## config.mk

```make
export PLATFORM = ihp-sg13g2
export DESIGN_NAME = fpio_fifo_in_client_flat
export DESIGN_NICKNAME = d
export VERILOG_FILES = /design/src/rtl/fpio_fifo_in_client_if.sv /design/src/rtl/fpio_fifo_in_client.sv /design/src/flat_wrapper.sv
export SDC_FILE = /design/constraint.sdc
export NUM_CORES = 1
export LEC_CHECK = 0
export BUFFER_PORTS_ARGS = -buffer_cell sg13g2_buf_2
export CORE_MARGIN = 20
export CORE_UTILIZATION = 41
export CTS_CLUSTER_SIZE = 5
export DETAILED_ROUTE_END_ITERATION = 10
export PLACE_DENSITY = 0.59
export SETUP_SLACK_MARGIN = 0.05
export SLEW_MARGIN = 20
export SYNTH_ARGS = -nofsm -noshare
export SYNTH_HDL_FRONTEND = slang
export SYNTH_SLANG_ARGS = --single-unit
```

## constraint.sdc

```tcl
create_clock -name clk -period 1.61 [get_ports clk]
set_input_delay 0.161 -clock clk [delete_from_list [all_inputs] [get_ports clk]]
set_output_delay 0.161 -clock clk [all_outputs]
set_load 0.005 [all_outputs]
```

## src/rtl/fpio_fifo_in_client_if.sv

```systemverilog
// Handshake bundle for the fpio FIFO read client: FIFO-side request/ack plus
// the consumer-side valid/ready port. master = client, slave = FIFO/consumer.
interface fpio_fifo_in_client_if #(
   parameter int FIFO_BITS  = 16,
   parameter int DATA_WIDTH = 8
);
   logic [FIFO_BITS-1:0]  avail;
   logic [DATA_WIDTH-1:0] data;
   logic                  data_en;
   logic                  data_ack;
   logic [DATA_WIDTH-1:0] out_data;
   logic                  out_valid;
   logic                  out_ready;

   modport master (
      input  avail, data, data_ack, out_ready,
      output data_en, out_data, out_valid
   );

   modport slave (
      output avail, data, data_ack, out_ready,
      input  data_en, out_data, out_valid
   );
endinterface

```

## src/rtl/fpio_fifo_in_client.sv

```systemverilog
// Drains an fpio FIFO one word per request into a small circular buffer that
// feeds a valid/ready consumer; tracks a sticky ack-timeout and a word count.
module fpio_fifo_in_client #(
   parameter int FIFO_BITS   = 16,
   parameter int DATA_WIDTH  = 8,
   parameter int BUF_DEPTH   = 4,
   parameter int ACK_TIMEOUT = 256
) (
   input  logic                         clk,
   input  logic                         rstn,
   fpio_fifo_in_client_if.master        bus,
   input  logic                         clr_err,
   output logic                         err_timeout,
   output logic [31:0]                  rd_count,
   output logic [$clog2(BUF_DEPTH):0]   buf_count
);
   localparam int PW = $clog2(BUF_DEPTH);
   localparam int CW = PW + 1;
   localparam int TW = (ACK_TIMEOUT > 2) ? $clog2(ACK_TIMEOUT) : 1;
   localparam logic [TW-1:0] TLAST = TW'((ACK_TIMEOUT > 0) ? ACK_TIMEOUT - 1 : 0);

   typedef enum logic {S_IDLE, S_REQ} state_t;

   state_t                r_state, w_nstate;
   logic [TW-1:0]         r_tcnt;
   logic [DATA_WIDTH-1:0] r_mem [BUF_DEPTH];
   logic [PW-1:0]         r_wptr, r_rptr;
   logic [CW-1:0]         r_cnt;
   logic                  r_err;
   logic [31:0]           r_rd;
   logic                  w_issue, w_push, w_pop, w_tmo;

   // State register
   always_ff @(posedge clk) begin
      if (!rstn) r_state <= S_IDLE;
      else       r_state <= w_nstate;
   end

   // Next state
   always_comb begin
      w_nstate = r_state;
      case (r_state)
         S_IDLE:  if (w_issue) w_nstate = S_REQ;
         S_REQ:   if (bus.data_ack || w_tmo) w_nstate = S_IDLE;
         default: w_nstate = S_IDLE;
      endcase
   end

   // Outputs / per-cycle events; issue only with a guaranteed free slot
   always_comb begin
      w_issue = 1'b0;
      w_push  = 1'b0;
      w_tmo   = 1'b0;
      case (r_state)
         S_IDLE: w_issue = (bus.avail != FIFO_BITS'(0)) && (r_cnt < CW'(BUF_DEPTH));
         S_REQ: begin
            w_push = bus.data_ack;
            w_tmo  = !bus.data_ack && (ACK_TIMEOUT != 0) && (r_tcnt == TLAST);
         end
         default: ;
      endcase
   end

   assign w_pop         = (r_cnt != '0) && bus.out_ready;
   assign bus.data_en   = (r_state == S_REQ);
   assign bus.out_valid = (r_cnt != '0);
   assign bus.out_data  = r_mem[r_rptr];
   assign err_timeout   = r_err;
   assign rd_count      = r_rd;
   assign buf_count     = r_cnt;

   // Timeout counter restarts from zero every time a request is issued
   always_ff @(posedge clk) begin
      if (!rstn || r_state != S_REQ) r_tcnt <= '0;
      else                           r_tcnt <= r_tcnt + TW'(1);
   end

   always_ff @(posedge clk) begin
      if (w_push) r_mem[r_wptr] <= bus.data;
   end

   always_ff @(posedge clk) begin
      if (!rstn) begin
         r_wptr <= '0;
         r_rptr <= '0;
         r_cnt  <= '0;
         r_rd   <= '0;
         r_err  <= 1'b0;
      end else begin
         if (w_push) begin
            r_wptr <= r_wptr + PW'(1);
            r_rd   <= r_rd + 32'd1;
         end
         if (w_pop) r_rptr <= r_rptr + PW'(1);
         if (w_push && !w_pop)      r_cnt <= r_cnt + CW'(1);
         else if (w_pop && !w_push) r_cnt <= r_cnt - CW'(1);
         if (w_tmo)        r_err <= 1'b1;
         else if (clr_err) r_err <= 1'b0;
      end
   end
endmodule

```

## src/flat_wrapper.sv

```systemverilog
// flat-port wrapper written by rule: the top's interface ports become plain ports
module fpio_fifo_in_client_flat 
#(
   parameter int FIFO_BITS   = 16,
   parameter int DATA_WIDTH  = 8,
   parameter int BUF_DEPTH   = 4,
   parameter int ACK_TIMEOUT = 256
)
  (clk, rstn, clr_err, err_timeout, rd_count, buf_count, bus_avail, bus_data, bus_data_ack, bus_out_ready, bus_data_en, bus_out_data, bus_out_valid);
  fpio_fifo_in_client_if #(.FIFO_BITS(FIFO_BITS), .DATA_WIDTH(DATA_WIDTH)) bus_i ();
  input  logic clk;
  input  logic rstn;
  input  logic clr_err;
  output logic err_timeout;
  output logic [31:0] rd_count;
  output logic [$clog2(BUF_DEPTH):0] buf_count;
  input wire logic [$bits(bus_i.avail)-1:0] bus_avail;
  input wire logic [$bits(bus_i.data)-1:0] bus_data;
  input wire logic [$bits(bus_i.data_ack)-1:0] bus_data_ack;
  input wire logic [$bits(bus_i.out_ready)-1:0] bus_out_ready;
  output wire logic [$bits(bus_i.data_en)-1:0] bus_data_en;
  output wire logic [$bits(bus_i.out_data)-1:0] bus_out_data;
  output wire logic [$bits(bus_i.out_valid)-1:0] bus_out_valid;
  assign bus_i.avail = bus_avail;
  assign bus_i.data = bus_data;
  assign bus_i.data_ack = bus_data_ack;
  assign bus_i.out_ready = bus_out_ready;
  assign bus_data_en = bus_i.data_en;
  assign bus_out_data = bus_i.out_data;
  assign bus_out_valid = bus_i.out_valid;
  fpio_fifo_in_client #(.FIFO_BITS(FIFO_BITS), .DATA_WIDTH(DATA_WIDTH), .BUF_DEPTH(BUF_DEPTH), .ACK_TIMEOUT(ACK_TIMEOUT)) u_core (.clk(clk), .rstn(rstn), .bus(bus_i), .clr_err(clr_err), .err_timeout(err_timeout), .rd_count(rd_count), .buf_count(buf_count));
endmodule
```

==> results of run 1 <==
## power by group through the flow
stage	clock network, mW	registers (mW)	logic, mW
3_5_place_dp	0	3.22	0.430
5_1_grt	1.46	3.20	0.477
2_1_floorplan	0	3.17	0.298
3_3_place_gp	0	3.21	0.426
6_report	1.33	3.19	0.426
4_1_cts	1.37	3.19	0.434
## stage by stage
stage | setup slack, ps | cells | instance area, µm² | hold WS (ps)
floorplan | 444.4 | 445 | 8076 | 280.9
global placement | 318.6 | 527 | 8751 | 293.9
detailed placement | 253.2 | 527 | 8751 | 298.5
CTS | 197.1 | 557 | 9214 | 15.54
global route | 143.2 | 557 | 9214 | 11.52
finish | 233.3 | 557 | 9214 | 25.70
## logic make-up after synthesis
family | share of synthesized area
buffers and inverters | 0.03056
AND/OR/NAND/NOR | 0.1991
AO/OA/AOI/OAI | 0.02595
flip-flops | 0.5435
other | 0.0009702
XOR/XNOR | 0.04269
multiplexers | 0.1572
## cells in the mapped netlist
cell type	count
nand3b_1	2
o21ai_1	11
and2_1	16
nor3_1	4
a21o_1	1
nor4_1	8
or2_1	1
and3_1	3
nor4_2	1
or3_1	7
nand2_1	19
nand3_1	13
nor2_2	1
nand2_2	1
inv_1	12
nor2_1	45
and3_2	1
buf_4	3
dfrbpq_1	83
nand4_1	12
a21oi_1	9
nor3_2	11
nand2b_1	1
buf_8	2
or4_1	2
tiehi	1
mux4_1	8
xnor2_1	7
xor2_1	15
buf_1	10
and4_1	5
mux2_1	48
## per-layer routing
metal | GRT usage | up-vias | wire length (µm)
Metal1 | - | 1648 | -
Metal5 | 0 | - | 0
Metal4 | 0 | 0 | 17
Metal2 | 0.1430 | 1290 | 6869
Metal3 | 0.1012 | 8 | 6117
## critical path: stages (launching register included)
cell      delay, ps
dfrbpq_1        260
and4_1          250
nand4_1         150
buf_1           200
buf_1           170
or3_1           150
a21oi_1          70
## state kept, by name, indices dropped and copies added (netlist names), named ones only
name and cells:
u_core.r_tcnt 8, u_core.err_timeout 1, u_core.buf_count 3, u_core.r_mem 32, u_core.rd_count 32, u_core.r_wptr 2
u_core.r_rptr 2, u_core.bus.data_en 1
## worst min path at each step
stage                             from            endpoint  cells after the start
CTS                            clr_err  u_core.err_timeout                      3
floorplan             u_core.r_tcnt[0]    u_core.r_tcnt[0]                      1
detailed placement  u_core.err_timeout  u_core.err_timeout                      2
global route                   clr_err  u_core.err_timeout                      3
global placement    u_core.err_timeout  u_core.err_timeout                      2
finish                         clr_err  u_core.err_timeout                      3
## layout make-up
cell class / count / area share
Sequential cell: 83 / 0.4413
Multi-Input combinational cell: 252 / 0.3450
Timing Repair Buffer: 97 / 0.09098
Tie cell: 83 / 0.06538
Clock buffer: 17 / 0.04254
Clock inverter: 13 / 0.007680
Inverter: 12 / 0.007089
==> flow_summary.yaml, run 1 <==
power_and_ir_drop:
  sw_frac_of_total: 0.1637
  combPwrFrac: 0.086
  clockPowerShare: 0.269
  power.total_mw: 4.942
  intPower_mw: 4.133
  power_leakage_nw: 583.7
  vdd_ir_drop_max_uv: 6592
  seqPwrFrac: 0.645
  p_sw_mw: 0.8089
  power_density_nw_per_um2: 536.4
finish:
  register_area_um2: 4066
  drive_gt1_frac: 0.1903
  fill_cells: 1005
  multi_input_area_um2: 3179
  diodes: 0
  area_growth_pct: 23.16
  final_cell_mix: "83 x dfrbpq_1, 83 x tiehi, 74 x buf_2"
  nNetsFinal: 575
  fin_util: 0.5163
clocking:
  cts-buffers-inserted: 17
  cts_setup_buffers: 0
  cts_resized: 0
  clock_latency_ps: 340
  clockBufferDepth: 2
  cts.sinks: 83
  clock-root-buffer: "buf_4"
  hold_buffers: 0
  htree_levels: 4
  tritoncts: "built"
  path_clk_slew_ps: 40
place:
  io_buffers: 74
  hpwl_um: 9886
  gp_congestion: 0.5934
outcome:
  failed_checks: "max-fanout violations"
  run_status: "finished, violations left"
floorplan:
  core_area_um2: 17840
  taps: 0
  dieArea_um2: 30650
  die_y_um: 175.1
  num_rows: 35
  initial_core_util: 0.4192
  io_pins: 75
  die_w_um: 175.1
timing:
  fin_crit_ps: 1377
  maxSlewViolCount: 0
  finalCritPeriodShare: 0.8551
  slew_headroom: 0.8296
  tightestPinTransition_ps: 427.1
  finalClockSkew_ps: 4.577
  setup_viol: 0
  fin_setup_tns_ps: 0
  rsz0062_at_grt: "no"
  hold_viol: 0
  fmax_mhz: 726.4
  drv_fanout: 1
detailed_routing:
  vias_per_cell: 5.289
  drtPass1Iterations: 4
  routed_wirelength_um: 13000
  dr_total_vias: 2946
  drtIter0Drc: 76
  drcViolationCount: 0
  wl_per_cell_um: 23.35
  final_antenna_net_count: 0
grt:
  grt_overflow: 0
  grt_max_degree: 17
  grt_pass1_wl_um: 20860
  grt_pass1_vias: 3260
  antenna_found_initial: 0
  track_usage: 0.05990
yosys:
  ys_types: 32
  netlist_instances: 363
  synth_seq_cells: 83
  synthTopCellsByArea: "dfrbpq_1 54%, mux2_1 12%, nor2_1 4.4%, mux4_1 4.1%, xor2_1 2.9%"
  ys_warn_count: 1
  synth_top_area_share: 0.5435
  yosysTopAreaCell: "dfrbpq_1"
  syn_area_um2: 7481
  postSynthAreaPerCell_um2: 20.61
  ys_seq_area_frac: 0.5435
run:
  cap_violations: 0
critical_path:
  timing.rr.end: "u_core.rd_count[11]"
  critPathMaxFanout: 8
  worst_r2r_path_depth: 6
  endpoint: "u_core.rd_count[11]"
  startpoint_type: "flop"
  cp.arrival_ps: 1590
  r2r-start: "u_core.bus.data_en"
  worstPathRequired_ps: 1820
  ff2ff_setup_slack_ps: 230
  critPathCaptureType: "flop"
  worstSetupPathType: "flop to flop"
  startpoint: "u_core.bus.data_en"
min_path:
  min_path_type: "input port to flop"
Note: power is estimated with default switching activity, not from simulation.
==> run 2: changes to the inputs <==
==> constraint.sdc (replaced) <==
create_clock -name clk -period 1.61 [get_ports clk]
set_input_delay 0.0805 -clock clk [delete_from_list [all_inputs] [get_ports clk]]
set_output_delay 0.0805 -clock clk [all_outputs]
set_load 0.005 [all_outputs]
==> run 2 against run 1 <==
  * The flow still finishes with violations (max-fanout violations)
  * Worst setup slack better by 54 ps
  * Sequential share of layout area down 0.84 points
  * Total power up 0.28%
  * First-iteration DRC count up 24%
  * Clock power about the same
  * Sequential cell count unchanged
  * Global-route usage about the same
  * Combinational power up 4%
  * Clock skew down 1.5 ps
  * Fmax up 4.1%
  * Critical path depth down 2
  * Routed wire length about the same
  * Critical path type unchanged
  * Largest cell class unchanged
  * Largest power group unchanged
==> flow_summary.yaml, run 2 (same netlist as run 1, synthesis figures left out) <==
outcome:
  run_status: "finished, violations left"
  failed_checks: "max-fanout violations"
finish:
  nNetsFinal: 586
  register_area_um2: 4066
  fill_cells: 1010
  multi_input_area_um2: 3179
  drive_gt1_frac: 0.1866
  final_cell_mix: "83 x dfrbpq_1, 83 x tiehi, 74 x buf_2"
  area_growth_pct: 25.56
  diodes: 0
run:
  cap_violations: 0
grt:
  grt_pass1_wl_um: 21060
  track_usage: 0.05987
  grt_overflow: 0
  grt_pass1_vias: 3317
  grt_max_degree: 17
  antenna_found_initial: 0
timing:
  slew_headroom: 0.8265
  maxSlewViolCount: 0
  rsz0062_at_grt: "no"
  hold_viol: 0
  fin_crit_ps: 1322
  finalClockSkew_ps: 3.035
  setup_ws_ps: 287.7
  fmax_mhz: 756.3
  tightestPinTransition_ps: 435.0
  setup_viol: 0
  finalCritPeriodShare: 0.8213
  fin_setup_tns_ps: 0
  drv_fanout: 1
detailed_routing:
  wl_metal4_um: 89
  vias_per_cell: 5.303
  dr_total_vias: 3012
  drcViolationCount: 0
  routed_wirelength_um: 13000
  wl_per_cell_um: 22.89
  wl_metal2_um: 6646
  final_antenna_net_count: 0
  wl_metal3_um: 6263
  drtIter0Drc: 94
  drtPass1Iterations: 4
floorplan:
  dieArea_um2: 30650
  die_y_um: 175.1
  die_w_um: 175.1
  initial_core_util: 0.4192
  num_rows: 35
  io_pins: 75
  taps: 0
  core_area_um2: 17840
place:
  place_ws_ps: 288.2
  hpwl_um: 9852
  io_buffers: 74
  gp_congestion: 0.5951
power_and_ir_drop:
  clockPowerShare: 0.268
  vdd_ir_drop_max_uv: 3690
  p_sw_mw: 0.8084
  seqPwrFrac: 0.643
  sw_frac_of_total: 0.1631
  power_leakage_nw: 573.9
  intPower_mw: 4.147
  combPwrFrac: 0.089
  power_density_nw_per_um2: 527.6
clocking:
  clock-root-buffer: "buf_4"
  clockBufferDepth: 2
  cts.sinks: 83
  path_clk_slew_ps: 30
  tritoncts: "built"
  cts-buffers-inserted: 17
  clock_latency_ps: 330
  cts_resized: 0
  htree_levels: 4
critical_path:
  critPathCaptureType: "flop"
  worstSetupPathType: "flop to flop"
  startpoint_type: "flop"
  critPathMaxFanout: 6
  cp.arrival_ps: 1540
  worstPathRequired_ps: 1830
min_path:
  min_path_type: "input port to flop"
==> run 2: metal layers <==
layer   up-vias  track usage  part of all wire
Metal5        -            0                 0
Metal4        0            0            0.0068
Metal3       26       0.1043              0.48
Metal2     1318       0.1389              0.51
Metal1     1668            -                 -
==> run 2: path summary, 6_finish.rpt <==
| kind | startpoint | end | slack (ps) | depth (start not counted) |
|---|---|---|---|---|
| setup / recovery | u_core.rd_count[21] | u_core.rd_count[26] | 290 | 4 |
| hold / removal | bus_avail[1] | u_core.bus.data_en | 10 | 5 |
| setup reg to reg | u_core.rd_count[21] | u_core.rd_count[26] | 290 | 4 |
| hold reg to reg | u_core.err_timeout | u_core.err_timeout | 300 | 2 |
==> run 2: repair_timing <==
item,4_1_cts,5_1_grt
endpoints found under the setup margin,0,0
setup buffers,0,0
endpoints found under the hold margin,35,0
hold buffers,11,0
==> run 2: area by class of cell <==
type,instances,share of cell area
inverter,12,0.006954
sequential,83,0.4329
multi-input combinational,252,0.3384
timing repair buffer,108,0.1084
tie,83,0.06413
clock buffer,17,0.04172
clock inverter,13,0.007533
==> run 2: worst max-delay path: stages (launching register included) <==
cell and delay [ps]:
dfrbpq_1 210, and4_1 240, nand3_1 300, nor4_1 250, mux2_1 200
==> run 2: power groups by stage <==
| stage | logic (mW) | clock network [mW] | registers, mW |
|---|---|---|---|
| detailed placement | 0.432 | 0 | 3.22 |
| global placement | 0.427 | 0 | 3.21 |
| global route | 0.492 | 1.45 | 3.21 |
| CTS | 0.451 | 1.37 | 3.19 |
| finish | 0.443 | 1.33 | 3.19 |
| floorplan | 0.298 | 0 | 3.17 |
==> run 2: metrics by stage <==
stage / utilization / area (µm²) / hold slack, ps / power [mW] / cells
2_1_floorplan: - / 8076 / 209.7 / 3.472 / 445
3_3_place_gp: 0.4904 / 8751 / 286.3 / 3.638 / 527
3_5_place_dp: 0.4904 / 8751 / 278.1 / 3.648 / 527
4_1_cts: 0.5264 / 9393 / 2.794 / 5.010 / 568
5_1_grt: 0.5264 / 9393 / 5.221 / 5.147 / 568
6_report: 0.5264 / 9393 / 14.13 / 4.956 / 568
==> run 3: changes to the inputs <==
clock period = 1.28 ns   (was 1.61 ns; I/O delays follow)
==> run 3 against run 2 <==
  * The run still ends with max-fanout violations unresolved
  * Critical path depth is 4 higher
  * Via count increased by 4.9%
  * Routed wire length grew 4.7%
  * Final cell count is 5.6% higher
  * Sequential share of layout area fell by 1.7 points
  * Total power up 26%
  * Clock power rose by 27%
  * Core utilization is 2.1 points higher
  * Register-to-register slack got worse by 180 ps
  * Worst setup slack worse by 200 ps
  * Combinational power rose by 34%
  * Worst hold slack lost 2.4 ps
  * Critical path type is now input port to flop
==> flow_summary.yaml, run 3 (same netlist as run 1, synthesis figures left out) <==
finish:
  register_area_um2: 4070
  nNetsFinal: 618
  fill_cells: 993
  final_common_cell: "tiehi"
  instances_no_fill: 600
  drive_gt1_frac: 0.2100
  multi_input_area_um2: 3213
  diodes: 0
  area_growth_pct: 30.68
  final_cell_mix: "83 x tiehi, 81 x dfrbpq_1, 78 x buf_2"
floorplan:
  core_area_um2: 17840
  io_pins: 75
  die_y_um: 175.1
  initial_core_util: 0.4192
  die_w_um: 175.1
  taps: 0
  num_rows: 35
  dieArea_um2: 30650
place:
  gp_congestion: 0.5933
  dp.cells: 545
  io_buffers: 74
  hpwl_um: 10120
critical_path:
  path_delay_family: "buffers and inverters"
  timing.critical_path.mode_cell: "buf_4"
  worstPathRequired_ps: 1500
  worst_r2r_path_depth: 6
  cpPeakStageDelay_ps: 360
  cp.arrival_ps: 1420
  cpMaxStageDelayCell: "dlygate4sd3_1"
  crit_buf_inv: 4
  startpoint_type: "input port"
  critPathCaptureType: "flop"
  critPathMaxFanout: 8
  ff2ff_setup_slack_ps: 110
  worstSetupPathType: "input port to flop"
  timing.rr.end: "u_core.rd_count[21]"
  r2r-start: "u_core.rd_count[1]"
  crit_chain: "dlygate4sd3_1, buf_2, and4_2, nand4_1, buf_4, buf_4, nor4_1, mux2_1"
timing:
  hold_viol: 0
  finalClockSkew_ps: 3.059
  slew_headroom: 0.8914
  drv_fanout: 1
  fin_setup_tns_ps: 0
  rsz0062_at_grt: "no"
  setup_viol: 0
  finalCritPeriodShare: 0.9350
  tightestPinTransition_ps: 272.2
  fin_crit_ps: 1197
  maxSlewViolCount: 0
  fmax_mhz: 835.6
clocking:
  tritoncts: "built"
  path_clk_slew_ps: 40
  clock_latency_ps: 330
  htree_levels: 4
  cts-buffers-inserted: 17
  clock-root-buffer: "buf_4"
  cts.sinks: 83
  clockBufferDepth: 2
power_and_ir_drop:
  intPower_mw: 5.229
  combPwrFrac: 0.095
  power_density_nw_per_um2: 640.8
  power.total_mw: 6.264
  clockPowerShare: 0.269
  seqPwrFrac: 0.636
  power_leakage_nw: 555.2
  sw_frac_of_total: 0.1651
  p_sw_mw: 1.034
  vdd_ir_drop_max_uv: 3745
detailed_routing:
  dr_total_vias: 3161
  final_antenna_net_count: 0
  drcViolationCount: 0
  wl_per_cell_um: 22.68
  routed_wirelength_um: 13610
  vias_per_cell: 5.268
  drtIter0Drc: 65
  drtPass1Iterations: 4
min_path:
  min_path_type: "input port to flop"
  hp-start: "bus_avail[4]"
  whs_path_depth: 5
  whs_endpoint: "u_core.bus.data_en"
run:
  cap_violations: 0
outcome:
  run_status: "finished, violations left"
  failed_checks: "max-fanout violations"
grt:
  antenna_found_initial: 0
  grt_pass1_wl_um: 21430
  track_usage: 0.06160
  grt_overflow: 0
  grt_max_degree: 17
  grt_pass1_vias: 3392
==> run 3: cell types whose count changed in the layout (fill, tap and decap cells not counted), moves of 4 or more <==
| cell | previous run | this run |
|---|---|---|
| dlygate4sd3_1 | 11 | 17 |
| buf_4 | 1 | 8 |
| buf_2 | 74 | 78 |
| buf_1 | 23 | 38 |
==> run 3: worst max path at each step <==
| stage | from | to | slack [ps] | cells past startpoint |
|---|---|---|---|---|
| 4_1_cts | u_core.rd_count[1] | u_core.rd_count[11] | 50 | 7 |
| 6_report | bus_data_ack | u_core.rd_count[21] | 80 | 8 |
| 5_1_grt | u_core.rd_count[13] | u_core.rd_count[22] | 30 | 6 |
| 2_1_floorplan | u_core.bus.data_en | u_core.rd_count[13] | 110 | 7 |
| 3_5_place_dp | u_core.rd_count[15] | u_core.rd_count[22] | 40 | 6 |
| 3_3_place_gp | u_core.rd_count[15] | u_core.rd_count[22] | 40 | 6 |
==> run 3: timing repair <==
action	CTS	global route
hold endpoints to repair	35	0
hold buffers	17	0
pin swaps	1	3
setup endpoints to repair	2	16
resized for setup	1	12
setup buffers	0	8
==> run 3: final cells by class <==
| type | count | area share |
|---|---|---|
| clock buffers | 17 | 0.04009 |
| clock inverters | 13 | 0.007238 |
| inverters | 12 | 0.006682 |
| multi-input cells | 252 | 0.3287 |
| flip-flops and latches | 83 | 0.4163 |
| tie cells | 83 | 0.06162 |
| repair buffers | 140 | 0.1394 |
==> run 3: worst register-to-register path, stage delays in order, from the launching register on <==
cell and delay (ps):
dfrbpq_1 200, and4_2 180, nand4_1 120, buf_4 120
buf_4 100, nor4_1 140, mux2_1 190
==> run 3: per-stage QoR <==
stage / hold WS (ps) / cell area (µm²) / utilization / worst slack [ps]
3_5_place_dp: 264.6 / 8920 / 0.4998 / 43.59
3_3_place_gp: 262.9 / 8920 / 0.4998 / 44.52
6_report: 11.76 / 9776 / 0.5478 / 83.20
5_1_grt: 12.56 / 9776 / 0.5478 / 29.06
4_1_cts: 0.04460 / 9660 / 0.5413 / 51.52
2_1_floorplan: 193.2 / 8076 / - / 114.4
==> run 3: layer usage <==
layer	routed length (µm)	track usage
Metal2	6998	0.1420
Metal3	6561	0.1080
Metal4	49	0
Metal5	0	0
==> run 3: power by group through the flow <==
stage	combinational, mW	clock, mW	sequential [mW]
6_report	0.595	1.69	3.98
5_1_grt	0.661	1.83	4.01
4_1_cts	0.602	1.73	3.99
3_5_place_dp	0.567	0	4.02
3_3_place_gp	0.565	0	4.02
2_1_floorplan	0.374	0	3.99
